$ cat src/rtl/mem_arbiter.sv
// mem_arbiter: shares the single CHIP-8 program/sprite memory between the draw, execute
// and fetch readers and the host/execute writers, with draw lock bursts and fetch anti-starvation.
module mem_arbiter #(
  parameter int unsigned ADDR_WIDTH = 12,
  parameter int unsigned DATA_WIDTH = 8,
  parameter int unsigned RD_LAT     = 1,
  parameter int unsigned STARVE_MAX = 15
) (
  input  logic                  clk,
  input  logic                  rst_n,
  input  logic                  draw_req,
  input  logic                  draw_lock,
  input  logic [ADDR_WIDTH-1:0] draw_addr,
  output logic                  draw_gnt,
  output logic                  draw_vld,
  input  logic                  exec_rd_req,
  input  logic [ADDR_WIDTH-1:0] exec_rd_addr,
  output logic                  exec_rd_gnt,
  output logic                  exec_rd_vld,
  input  logic                  fetch_req,
  input  logic [ADDR_WIDTH-1:0] fetch_addr,
  output logic                  fetch_gnt,
  output logic                  fetch_vld,
  output logic [DATA_WIDTH-1:0] rd_data,
  input  logic                  host_we,
  input  logic [ADDR_WIDTH-1:0] host_waddr,
  input  logic [DATA_WIDTH-1:0] host_d,
  input  logic                  exec_we,
  input  logic [ADDR_WIDTH-1:0] exec_waddr,
  input  logic [DATA_WIDTH-1:0] exec_d,
  output logic                  exec_wgnt,
  output logic                  mem_re,
  output logic [ADDR_WIDTH-1:0] mem_raddr,
  input  logic [DATA_WIDTH-1:0] mem_q,
  output logic                  mem_we,
  output logic [ADDR_WIDTH-1:0] mem_waddr,
  output logic [DATA_WIDTH-1:0] mem_d,
  output logic                  locked
);

  localparam int unsigned      CNT_W      = 8;
  localparam logic [CNT_W-1:0] STARVE_SAT = CNT_W'(STARVE_MAX);

  typedef enum logic [1:0] {OWN_DRAW, OWN_EXEC, OWN_FETCH, OWN_NONE} owner_t;
  typedef enum logic {LK_OPEN, LK_HELD} lock_t;

  lock_t                 lock_q, lock_d;
  logic [CNT_W-1:0]      starve_q, starve_d;
  owner_t                cand, sel;
  logic [ADDR_WIDTH-1:0] cand_addr;
  logic                  hazard;
  logic                  pipe_vld [RD_LAT];
  owner_t                pipe_own [RD_LAT];

  // Pick one read candidate, then drop it if it would read an address being written now.
  always_comb begin : arbitrate
    cand      = OWN_NONE;
    cand_addr = '0;
    if (lock_q == LK_HELD) begin
      if (draw_req) cand = OWN_DRAW;
    end else if (starve_q == STARVE_SAT && fetch_req) begin
      cand = OWN_FETCH;
    end else if (draw_req) begin
      cand = OWN_DRAW;
    end else if (exec_rd_req) begin
      cand = OWN_EXEC;
    end else if (fetch_req) begin
      cand = OWN_FETCH;
    end
    case (cand)
      OWN_DRAW:  cand_addr = draw_addr;
      OWN_EXEC:  cand_addr = exec_rd_addr;
      OWN_FETCH: cand_addr = fetch_addr;
      default:   cand_addr = '0;
    endcase
    hazard = mem_we && (cand != OWN_NONE) && (cand_addr == mem_waddr);
    sel    = (!rst_n || hazard) ? OWN_NONE : cand;
  end

  always_comb begin : next_state
    lock_d   = lock_q;
    starve_d = '0;
    if (sel == OWN_DRAW) begin
      lock_d = draw_lock ? LK_HELD : LK_OPEN;
    end else if (lock_q == LK_HELD && !draw_req) begin
      lock_d = LK_OPEN;
    end
    if (fetch_req && sel != OWN_FETCH) begin
      starve_d = (starve_q >= STARVE_SAT) ? STARVE_SAT : starve_q + CNT_W'(1);
    end
  end

  always_ff @(posedge clk) begin : state_reg
    if (!rst_n) begin
      lock_q   <= LK_OPEN;
      starve_q <= '0;
    end else begin
      lock_q   <= lock_d;
      starve_q <= starve_d;
    end
  end

  // Owner tag travels alongside the read so the data-valid strobe reaches only its requester.
  always_ff @(posedge clk) begin : return_pipe
    if (!rst_n) begin
      for (int unsigned i = 0; i < RD_LAT; i++) begin
        pipe_vld[i] <= 1'b0;
        pipe_own[i] <= OWN_NONE;
      end
    end else begin
      pipe_vld[0] <= (sel != OWN_NONE);
      pipe_own[0] <= sel;
      for (int unsigned i = 1; i < RD_LAT; i++) begin
        pipe_vld[i] <= pipe_vld[i-1];
        pipe_own[i] <= pipe_own[i-1];
      end
    end
  end

  always_ff @(posedge clk) begin : write_reg
    if (!rst_n) begin
      mem_we    <= 1'b0;
      mem_waddr <= '0;
      mem_d     <= '0;
    end else begin
      mem_we <= host_we | exec_wgnt;
      if (host_we) begin
        mem_waddr <= host_waddr;
        mem_d     <= host_d;
      end else if (exec_wgnt) begin
        mem_waddr <= exec_waddr;
        mem_d     <= exec_d;
      end
    end
  end

  assign draw_gnt    = (sel == OWN_DRAW);
  assign exec_rd_gnt = (sel == OWN_EXEC);
  assign fetch_gnt   = (sel == OWN_FETCH);
  assign mem_re      = (sel != OWN_NONE);
  assign mem_raddr   = mem_re ? cand_addr : '0;
  assign locked      = (lock_q == LK_HELD);
  assign exec_wgnt   = rst_n & exec_we & ~host_we;
  assign rd_data     = mem_q;
  assign draw_vld    = pipe_vld[RD_LAT-1] && (pipe_own[RD_LAT-1] == OWN_DRAW);
  assign exec_rd_vld = pipe_vld[RD_LAT-1] && (pipe_own[RD_LAT-1] == OWN_EXEC);
  assign fetch_vld   = pipe_vld[RD_LAT-1] && (pipe_own[RD_LAT-1] == OWN_FETCH);

endmodule

$ cat config.mk
export PLATFORM = asap7
export DESIGN_NAME = mem_arbiter
export DESIGN_NICKNAME = d
export VERILOG_FILES = /design/src/rtl/mem_arbiter.sv
export SDC_FILE = /design/constraint.sdc
export NUM_CORES = 1
export LEC_CHECK = 0
export ABC_AREA = 1
export BUFFER_PORTS_ARGS = -buffer_cell BUFx2_ASAP7_75t_R
export CAP_MARGIN = 20
export CORE_MARGIN = 2
export CORE_UTILIZATION = 42
export CORNER = TC
export CTS_CLUSTER_DIAMETER = 8
export DETAILED_ROUTE_END_ITERATION = 8
export GPL_TIMING_DRIVEN = 0
export PLACE_DENSITY = 0.7
export REMOVE_ABC_BUFFERS = 1
export SETUP_SLACK_MARGIN = 2.0
export SYNTH_ARGS = -nofsm -noshare
export SYNTH_HDL_FRONTEND = slang
export SYNTH_SLANG_ARGS = --single-unit
$ cat constraint.sdc
# times in ps, capacitances in fF
create_clock -name clk -period 500 [get_ports clk]
set_clock_uncertainty 10 [all_clocks]
set_input_delay 0 -clock clk [delete_from_list [all_inputs] [get_ports clk]]
set_output_delay 0 -clock clk [all_outputs]
set_load 10 [all_outputs]
==> results.tsv, run 1 <==
metric	value	unit
WL/cell	1.92	um
R2R depth	17	
core box area	90.3	sq um
Fin. Hold Viols	0	
largest net degree at the start of global routing	25	
complex-gate fraction of the synthesized area	17.2	%
commonest non-fill, non-tap cell in the layout	BUFx2	
Synth Cell Area	39.0	sq um
Sw Pwr	0.112	mW
# setup viols final	0	
vias in the first global route	3569	
largest family of logic cells by synthesized area	simple AND/OR/NAND/NOR gates	
status	completed	
Post-Route WL	1180	um
Die Y-Extent	13.6	um
max_cap viols	0	
Pre-antenna DRT Iters	3	
DR vias	3528	
wl on M2	373	um
Syn Area/Cell	0.119	sq um
sequential share of power	31.0	%
cts bufs inserted	5	
vias per cell	5.75	
post-synthesis sequential area ratio	24.7	%
H-tree lvl count	2	
Pwr Total	0.285	mW
I/O pins	142	
fin crit period	482	ps
combinational power share	50.5	%
simple-gate share of the synthesized area	43.4	%
Crit path top cell by count	NAND3x1	
Final ANT Viol Nets	0	
die area	186	sq um
Initial Utilization	43.2	%
worst-path fanout max	8	
CP peak stage delay	55	ps
RD Place Congestion	0.553	
Die X	13.6	um
dpl cells	507	
Hold WS	4.18	ps
CP max-delay cell	DFFHQNx1	
Post-DP Area	49.1	sq um
DRC errors left	0	
crit path DAT	472	ps
total congestion overflow	0	
Max VDD drop	1.42	mV
Adder-Cell Fraction of Synth Area	0	%
first-pass GRT wire length	1770	um
Clk pin slew, worst setup/hold paths	33	ps
CTS tree	done	
Layout area overhead	51.9	%
R2R setup slack	61	ps
Final HPWL DP	852	um
Worst setup EP type	output pin	
clk buf depth	2	
Inserted Diodes	0	
pwr dens	4820	nW/um^2
clock root cell	BUFx2	
port buffer count	125	
Final Max Slew Viols	0	
YS warnings	1	
synthesized flop and latch total	33	
ys async rst share	0	%
Worst-Margin Slew	141	ps
worst hold stages	3	
CP required	490	ps
TritonCTS Sinks	33	
wire length on M4	183	um
WL M3	518	um
Syn Inst Count	329	
Clk pwr share	18.5	%
share of cells above drive strength 1	60.1	%
critical path type	flop to output pin	
Pleak	52.0	nW
most frequent cells in the layout	187 x BUFx2, 43 x INVx1, 40 x NAND2x1	
period utilization	96.4	%
critical path launch point type	flop	
worst skew pair latency	52	ps
post-route insts no fill	614	
Top FF cell, synth	DFFHQNx1	
DRT iter0 DRCs	61	
synth unique cells	27	
sw frac	39.3	%
critical-path cell list	NAND2x1, NOR2x2, NAND2x2, NOR2x2, AOI21x1, BUFx10, BUFx6f, BUFx3, NAND3x1, NAND3x1, XOR2x2, NAND3x1, NOR2x1, AOI21x1, BUFx3, OA21x2, BUFx6f	
number of core rows	35	
Int Pwr	0.173	mW
fillers	482	
GRT Total Usage	7.56	%
Peak Freq	2070	MHz
XOR/XNOR Fraction of Synth Area	3.74	%
nets	635	
HP Class	input pin to flop	
slew margin rel.	55.9	%
Design Area, Final	59.2	sq um
[cell type report]
type                       count  area, sq um  area share, %
sequential                    33         9.62           16.2
tap                           70         2.04           3.45
inverter                      46         2.07           3.49
multi-input combinational    224         25.5           43.1
clock buffer                   8        0.802           1.35
tie                            4        0.175          0.295
timing repair buffer         229         19.0           32.1
[worst paths after layout]
check	startpoint	end
setup / recovery	starve_q[6]	mem_raddr[4]
hold / removal	rst_n	mem_we
setup reg to reg	starve_q[0]	starve_q[2]
hold reg to reg	starve_q[3]	starve_q[3]
[state kept, by name (all words and copies together) (netlist names)]
| name | cells |
|---|---|
| mem_waddr | 12 |
| starve_q | 8 |
| mem_d | 8 |
| pipe_vld | 1 |
| pipe_own | 2 |
| locked | 1 |
| mem_we | 1 |
[power groups by stage]
stage | clock (mW) | sequential [mW] | combinational [mW]
6_report | 0.0529 | 0.0885 | 0.144
2_1_floorplan | 0 | 0.0911 | 0.0859
3_3_place_gp | 0 | 0.0916 | 0.113
4_1_cts | 0.0534 | 0.0885 | 0.137
5_1_grt | 0.0557 | 0.0889 | 0.150
3_5_place_dp | 0 | 0.0917 | 0.116
[routing by layer]
layer / up-vias / track usage, % / share of wire (%)
M1: 1469 / - / -
M2: 1752 / 13.3 / 32
M3: 221 / 13.9 / 44
M4: 80 / 6.32 / 16
M5: 6 / 3.81 / 8.2
M6: 0 / 0.268 / 0.25
M7: - / 0 / 0
[critical path: cells and delay by family (launching register included)]
| family | cells | cell delay (ps) |
|---|---|---|
| DFF | 1 | 55 |
| xor gates and xnor gates | 1 | 32 |
| buffers and inverters | 5 | 119 |
| and+or+nand+nor | 8 | 142 |
| AOI/OAI and AO/OA | 3 | 68 |
[cells by family (layout without fill, tap and decap cells)]
logic type      Yosys count  in the layout
compound gates           62             62
xor+xnor                  9              9
buf+inv                  71            283
flops                    33             33
other cells               1              4
simple gates            153            153
[stage by stage]
stage	setup WS (ps)	TNS (ps)	util, %
final	18.0	0	65.6
after global routing	-2.81	-19.1	65.6
after CTS	1.46	0	63.0
after detailed placement	-102	-1739	54.3
after global placement	-192	-3852	53.3
after floorplan	-110	-1792	-
[synth_stat cells, types with 5 or more instances]
library cell,count,share of area [%]
INVx1,43,4.8
NAND2x1,43,9.6
NAND3x1,34,14
DFFHQNx1,33,25
AND2x2,32,7.2
OA211x2,22,6.6
AO21x1,20,4.5
BUFx2,18,3.4
NOR2x1,18,4.0
AND3x1,9,2.0
XOR2x2,8,3.3
NOR2x2,7,2.6
OAI21x1,7,2.1
AOI21x1,5,1.5
NOR3x1,5,2.1
OA21x2,5,1.3
[timing repair]
item                                    in CTS  in global routing
cloned                                       2                  0
setup buffers                               13                 12
hold endpoints to repair                    33                  0
endpoints found under the setup margin      24                 16
pin swaps                                    5                 16
hold buffers                                72                  0
resized for setup                           19                 31
No activity file was read; power rests on OpenSTA's default activity.
==> run 2: changes to the inputs <==
CORE_MARGIN = not set   (was 2)
HOLD_SLACK_MARGIN = 12.0   (was not set)
PLACE_DENSITY = 0.73   (was 0.7)
clock period = 420 ps   (was 500 ps; I/O delays follow)
==> run 2 against run 1 <==
The flow now finishes with violations (negative setup slack). Core utilization grew 3.5 points. Final cell count rose by 5.2%. Sequential power grew 19%. Flip-flop and latch count unchanged.
==> results.tsv, run 2 (synthesized netlist as in run 1, its figures left out) <==
metric	value	unit	change
status	complete, but fails checks		was completed
failing checks	negative setup slack		
Initial Utilization	43.2	%	unchanged
vias in the first global route	3878		was 3569
Die X	11.6	um	was 13.6 um
vias per cell	5.77		was 5.75
worst skew pair latency	52	ps	about the same
DRC errors left	0		unchanged
CTS tree	done		unchanged
CP peak stage delay	61	ps	was 55 ps
WL M3	520	um	was 518 um
crit path DAT	464	ps	was 472 ps
first-pass GRT wire length	1750	um	was 1770 um
share of cells above drive strength 1	63.2	%	was 60.1%
wl on M2	363	um	was 373 um
largest net degree at the start of global routing	25		unchanged
TritonCTS Sinks	33		unchanged
Worst setup EP type	output pin		unchanged
critical path type	flop to output pin		unchanged
worst hold stages	7		was 3
wire length on M4	136	um	was 183 um
setup TNS	-989	ps	was 0 ps
clk buf depth	2		unchanged
WL/cell	1.69	um	was 1.92 um
HP Class	input pin to flop		unchanged
# setup viols final	23		was 0
Final ANT Viol Nets	0		unchanged
R2R depth	18		was 17
max reg flops	12		unchanged
post-route insts no fill	646		was 614
DRT iter0 DRCs	68		was 61
die area	135	sq um	was 186 sq um
Post-Route WL	1090	um	was 1180 um
fillers	431		was 482
Layout area overhead	60.0	%	was 51.9%
fin worst setup slack	-54.2	ps	was 18.0 ps
nets	667		was 635
Hold WS	18.0	ps	was 4.18 ps
number of core rows	35		unchanged
cts bufs inserted	5		unchanged
critical path launch point type	flop		unchanged
critical-path cell list	NAND2x2, NOR3x1, NAND2x2, AOI21x1, BUFx6f, BUFx10, AND3x4, INVx1, NAND3x1, NAND2x1, NOR2x1, NAND2x1, NOR2x1, AOI21x1, BUFx3, OA21x2, BUFx6f		was NAND2x1, NOR2x2, NAND2x2, NOR2x2, AOI21x1, BUFx10, BUFx6f, BUFx3, NAND3x1, NAND3x1, XOR2x2, NAND3x1, NOR2x1, AOI21x1, BUFx3, OA21x2, BUFx6f
Inserted Diodes	0		unchanged
pwr dens	5450	nW/um^2	was 4820 nW/um^2
Final HPWL DP	736	um	was 852 um
RD Place Congestion	0.536		was 0.553
worst-path fanout max	7		was 8
most frequent cells in the layout	215 x BUFx2, 42 x INVx1, 38 x NAND2x1		was 187 x BUFx2, 43 x INVx1, 40 x NAND2x1
core box area	90.3	sq um	unchanged
max_cap viols	0		unchanged
Clk pin slew, worst setup/hold paths	31	ps	was 33 ps
CP max-delay cell	DFFHQNx1		unchanged
slew margin rel.	56.8	%	was 55.9%
clock root cell	BUFx2		unchanged
period utilization	113	%	
RSZ-0062 raised after global routing	true		
Pleak	56.3	nW	was 52.0 nW
commonest non-fill, non-tap cell in the layout	BUFx2		unchanged
Worst-Margin Slew	138	ps	was 141 ps
Die Y-Extent	11.6	um	was 13.6 um
I/O pins	142		unchanged
Fin. Hold Viols	0		unchanged
most flop-heavy register	mem_waddr		unchanged
Final Max Slew Viols	0		unchanged
Top Registers	mem_waddr: 12 flops, mem_d: 8 flops, starve_q: 8 flops		unchanged
H-tree lvl count	2		unchanged
DR vias	3726		was 3528
dpl cells	507		unchanged
port buffer count	125		unchanged
Pre-antenna DRT Iters	3		unchanged
CP required	410	ps	was 490 ps
total congestion overflow	0		unchanged
Max VDD drop	1.72	mV	was 1.42 mV
GRT Total Usage	9.95	%	was 7.56%
Peak Freq	2110	MHz	
fin crit period	474	ps	
[run 2: per-stage QoR]
stage / setup WS, ps / instance area (sq um) / util (%) / power (mW)
floorplan: -190 / 36.9 / - / 0.211
global placement: -270 / 48.1 / 53.3 / 0.243
detailed placement: -182 / 49.0 / 54.3 / 0.247
CTS: -51.0 / 62.1 / 68.7 / 0.339
global route: -72.9 / 62.4 / 69.1 / 0.349
finish: -54.2 / 62.4 / 69.1 / 0.340
[run 2: cell type report]
class | count | area [sq um] | share of cell area, %
clock buffer | 7 | 0.554 | 0.888
clock inverter | 1 | 0.0729 | 0.117
inverter | 46 | 2.08 | 3.34
multi-input combinational | 224 | 25.8 | 41.4
sequential | 33 | 9.62 | 15.4
tap | 70 | 2.04 | 3.27
tie | 4 | 0.175 | 0.280
timing repair buffer | 261 | 22.0 | 35.3
[run 2: timing repair]
item | 4_1_cts | 5_1_grt
cloned | 4 | 0
pin swaps | 23 | 9
gates resized for setup | 75 | 1
endpoints found under the setup margin | 24 | 23
setup buffers | 25 | 3
hold buffers | 100 | 0
endpoints found under the hold margin | 35 | 0
[run 2: critical path, delay by kind of cell (launching register included)]
| family | cells | cell delay [ps] |
|---|---|---|
| AND/OR/NAND/NOR | 9 | 161 |
| buffers and inverters | 5 | 117 |
| flip-flops | 1 | 61 |
| AO/OA/AOI/OAI | 3 | 66 |
[run 2: worst paths after layout]
path                        to         from  slack [ps]
hold / removal          locked     draw_req          18
setup / recovery  mem_raddr[4]  starve_q[7]         -54
setup reg to reg   starve_q[2]  starve_q[0]         -45
hold reg to reg    starve_q[3]  starve_q[3]          69
[run 2: layer usage]
layer / part of all wire (%) / GRT usage [%] / up-vias
M7: 0 / 0 / -
M6: 0 / 0 / 0
M5: 6.3 / 3.80 / 0
M4: 12 / 5.88 / 83
M3: 48 / 20.6 / 237
M2: 33 / 18.3 / 1873
M1: - / - / 1533
[run 2: where the power goes]
part	leakage [nW]	internal [mW]	switching, mW	total, mW
Combinational	48.1	0.0844	0.0984	0.183
Sequential	7.51	0.0992	0.00612	0.105
Clock	0.622	0.0197	0.0323	0.0520
Total	56.3	0.203	0.137	0.340
==> run 3: changes to the inputs <==
CELL_PAD_IN_SITES_DETAIL_PLACEMENT = 0   (was not set)
CELL_PAD_IN_SITES_GLOBAL_PLACEMENT = 1   (was not set)
CORE_UTILIZATION = 32   (was 42)
PLACE_DENSITY = 0.75   (was 0.73)
==> run 3 against run 2 <==
The flow still finishes with violations (negative setup slack). Combinational power barely moved. First-iteration DRC count decreased by 19%. Core utilization is 16 points lower.
==> results.tsv, run 3 (synthesized netlist as in run 1, its figures left out) <==
metric	value	unit	change
critical path type	flop to output pin		unchanged
total congestion overflow	0		unchanged
Post-Route WL	1050	um	was 1090 um
most flop-heavy register	mem_waddr		unchanged
RR Startpoint	starve_q[6]		was starve_q[0]
Inserted Diodes	0		unchanged
Setup WS pre-CTS	-185	ps	was -182 ps
post-layout util	52.8	%	was 69.1%
Max VDD drop	2.40	mV	was 1.72 mV
RSZ-0062 raised after global routing	true		unchanged
period utilization	113	%	about the same
failing checks	negative setup slack		unchanged
CTS tree	done		unchanged
critical path launch point type	flop		unchanged
H-tree lvl count	2		unchanged
fin worst setup slack	-56.2	ps	was -54.2 ps
R2R depth	15		was 18
Final Max Slew Viols	0		unchanged
cts bufs inserted	5		unchanged
Pleak	56.5	nW	was 56.3 nW
most frequent cells in the layout	205 x BUFx2, 42 x INVx1, 38 x NAND2x1		was 215 x BUFx2, 42 x INVx1, 38 x NAND2x1
max_cap viols	0		unchanged
post-route insts no fill	648		was 646
clock root cell	BUFx4		was BUFx2
RD Place Congestion	0.542		was 0.536
number of core rows	40		was 35
commonest non-fill, non-tap cell in the layout	BUFx2		unchanged
worst skew pair latency	56	ps	was 52 ps
fillers	653		was 431
Peak Freq	2100	MHz	was 2110 MHz
slew margin rel.	54.9	%	was 56.8%
Final HPWL DP	756	um	was 736 um
Final ANT Viol Nets	0		unchanged
WL/cell	1.63	um	was 1.69 um
GRT Total Usage	7.87	%	was 9.95%
R2R setup slack	-13	ps	was -45 ps
Setup crit end	mem_raddr[3]		was mem_raddr[4]
port buffer count	125		unchanged
Layout area overhead	60.3	%	was 60.0%
# setup viols final	23		unchanged
Crit. Startpoint	starve_q[6]		was starve_q[7]
DR vias	3594		was 3726
share of cells above drive strength 1	62.5	%	was 63.2%
DRC errors left	0		unchanged
nets	659		was 667
worst-path fanout max	7		unchanged
die area	170	sq um	was 135 sq um
Clk pin slew, worst setup/hold paths	22	ps	was 31 ps
largest net degree at the start of global routing	25		unchanged
HP Class	input pin to flop		unchanged
Worst setup EP type	output pin		unchanged
Pre-antenna DRT Iters	4		was 3
core box area	118	sq um	was 90.3 sq um
first-pass GRT wire length	1700	um	was 1750 um
max reg flops	12		unchanged
Hold WS	14.7	ps	was 18.0 ps
Die Y-Extent	13.0	um	was 11.6 um
Initial Utilization	32.9	%	was 43.2%
Worst-Margin Slew	144	ps	was 138 ps
Pwr Total	0.371	mW	was 0.340 mW
fin crit period	476	ps	was 474 ps
Die X	13.0	um	was 11.6 um
CP required	410	ps	about the same
I/O pins	142		unchanged
Fin. Hold Viols	0		unchanged
status	complete, but fails checks		unchanged
vias in the first global route	3786		was 3878
TritonCTS Sinks	33		unchanged
Top Registers	mem_waddr: 12 flops, mem_d: 8 flops, starve_q: 8 flops		unchanged
RR Endpoint	starve_q[2]		unchanged
vias per cell	5.55		was 5.77
dpl cells	517		was 507
pwr dens	5930	nW/um^2	was 5450 nW/um^2
clk buf depth	2		unchanged
DRT iter0 DRCs	55		was 68
crit path DAT	466	ps	was 464 ps
run 3: cell types whose count changed in the layout (fill, tap and decap cells not counted), moves of 2 or more:
cell    before  now
BUFx3       19   17
BUFx4        0    6
BUFx2      215  205
BUFx6f      25   21
run 3: power by group:
part / total, mW / switching (mW) / internal (mW)
registers: 0.105 / 0.00597 / 0.0994
logic: 0.180 / 0.0971 / 0.0832
clock network: 0.0850 / 0.0345 / 0.0504
run 3: how the worst min path moves through the flow:
stage                  start         end  depth (start not counted)
floorplan           mem_q[0]  rd_data[0]                          0
global placement    mem_q[0]  rd_data[0]                          0
detailed placement  mem_q[0]  rd_data[0]                          0
CTS                 draw_req      locked                          7
global route        draw_req      locked                          7
finish              draw_req      locked                          7
run 3: per-stage QoR:
stage / TNS, ps / cell area (sq um)
floorplan: -3712 / 36.9
global placement: -5938 / 48.4
detailed placement: -3731 / 49.4
CTS: -910 / 62.2
global route: -1358 / 62.5
finish: -871 / 62.5
run 3: critical path: stages, from the launching register on:
cell	delay [ps]
DFFHQNx1	53
NAND2x1	26
NOR2x2	21
NAND2x2	17
NOR2x2	14
AOI21x1	25
BUFx4	42
NAND3x1	14
NAND3x1	24
XOR2x2	33
NAND2x1	13
NOR3x1	20
AOI21x1	25
BUFx3	32
OA21x2	26
BUFx6f	22
run 3: cell type report:
cell class	count	area [sq um]	area share, %
inverter	46	2.10	3.36
multi-input combinational	224	25.7	41.2
clock inverter	1	0.0729	0.117
tie	4	0.175	0.280
sequential	33	9.62	15.4
tap	80	2.33	3.73
clock buffer	7	1.06	1.70
timing repair buffer	253	21.4	34.3
run 3: routing by layer:
metal	part of all wire [%]	track usage, %	wire (um)	vias to the layer above
M2	35	15.1	370	1794
M1	-	-	-	1518
M4	12	4.40	126	77
M6	0	0	0	0
M3	47	16.1	492	205
M7	0	0	0	-
M5	6.2	2.90	65	0
run 3: timing repair:
action | 4_1_cts | 5_1_grt
gates cloned | 3 | 0
setup endpoints to repair | 24 | 24
pin swaps | 21 | 15
hold endpoints to repair | 34 | 0
setup buffers | 23 | 1
resized for setup | 71 | 3
hold buffers | 96 | 0
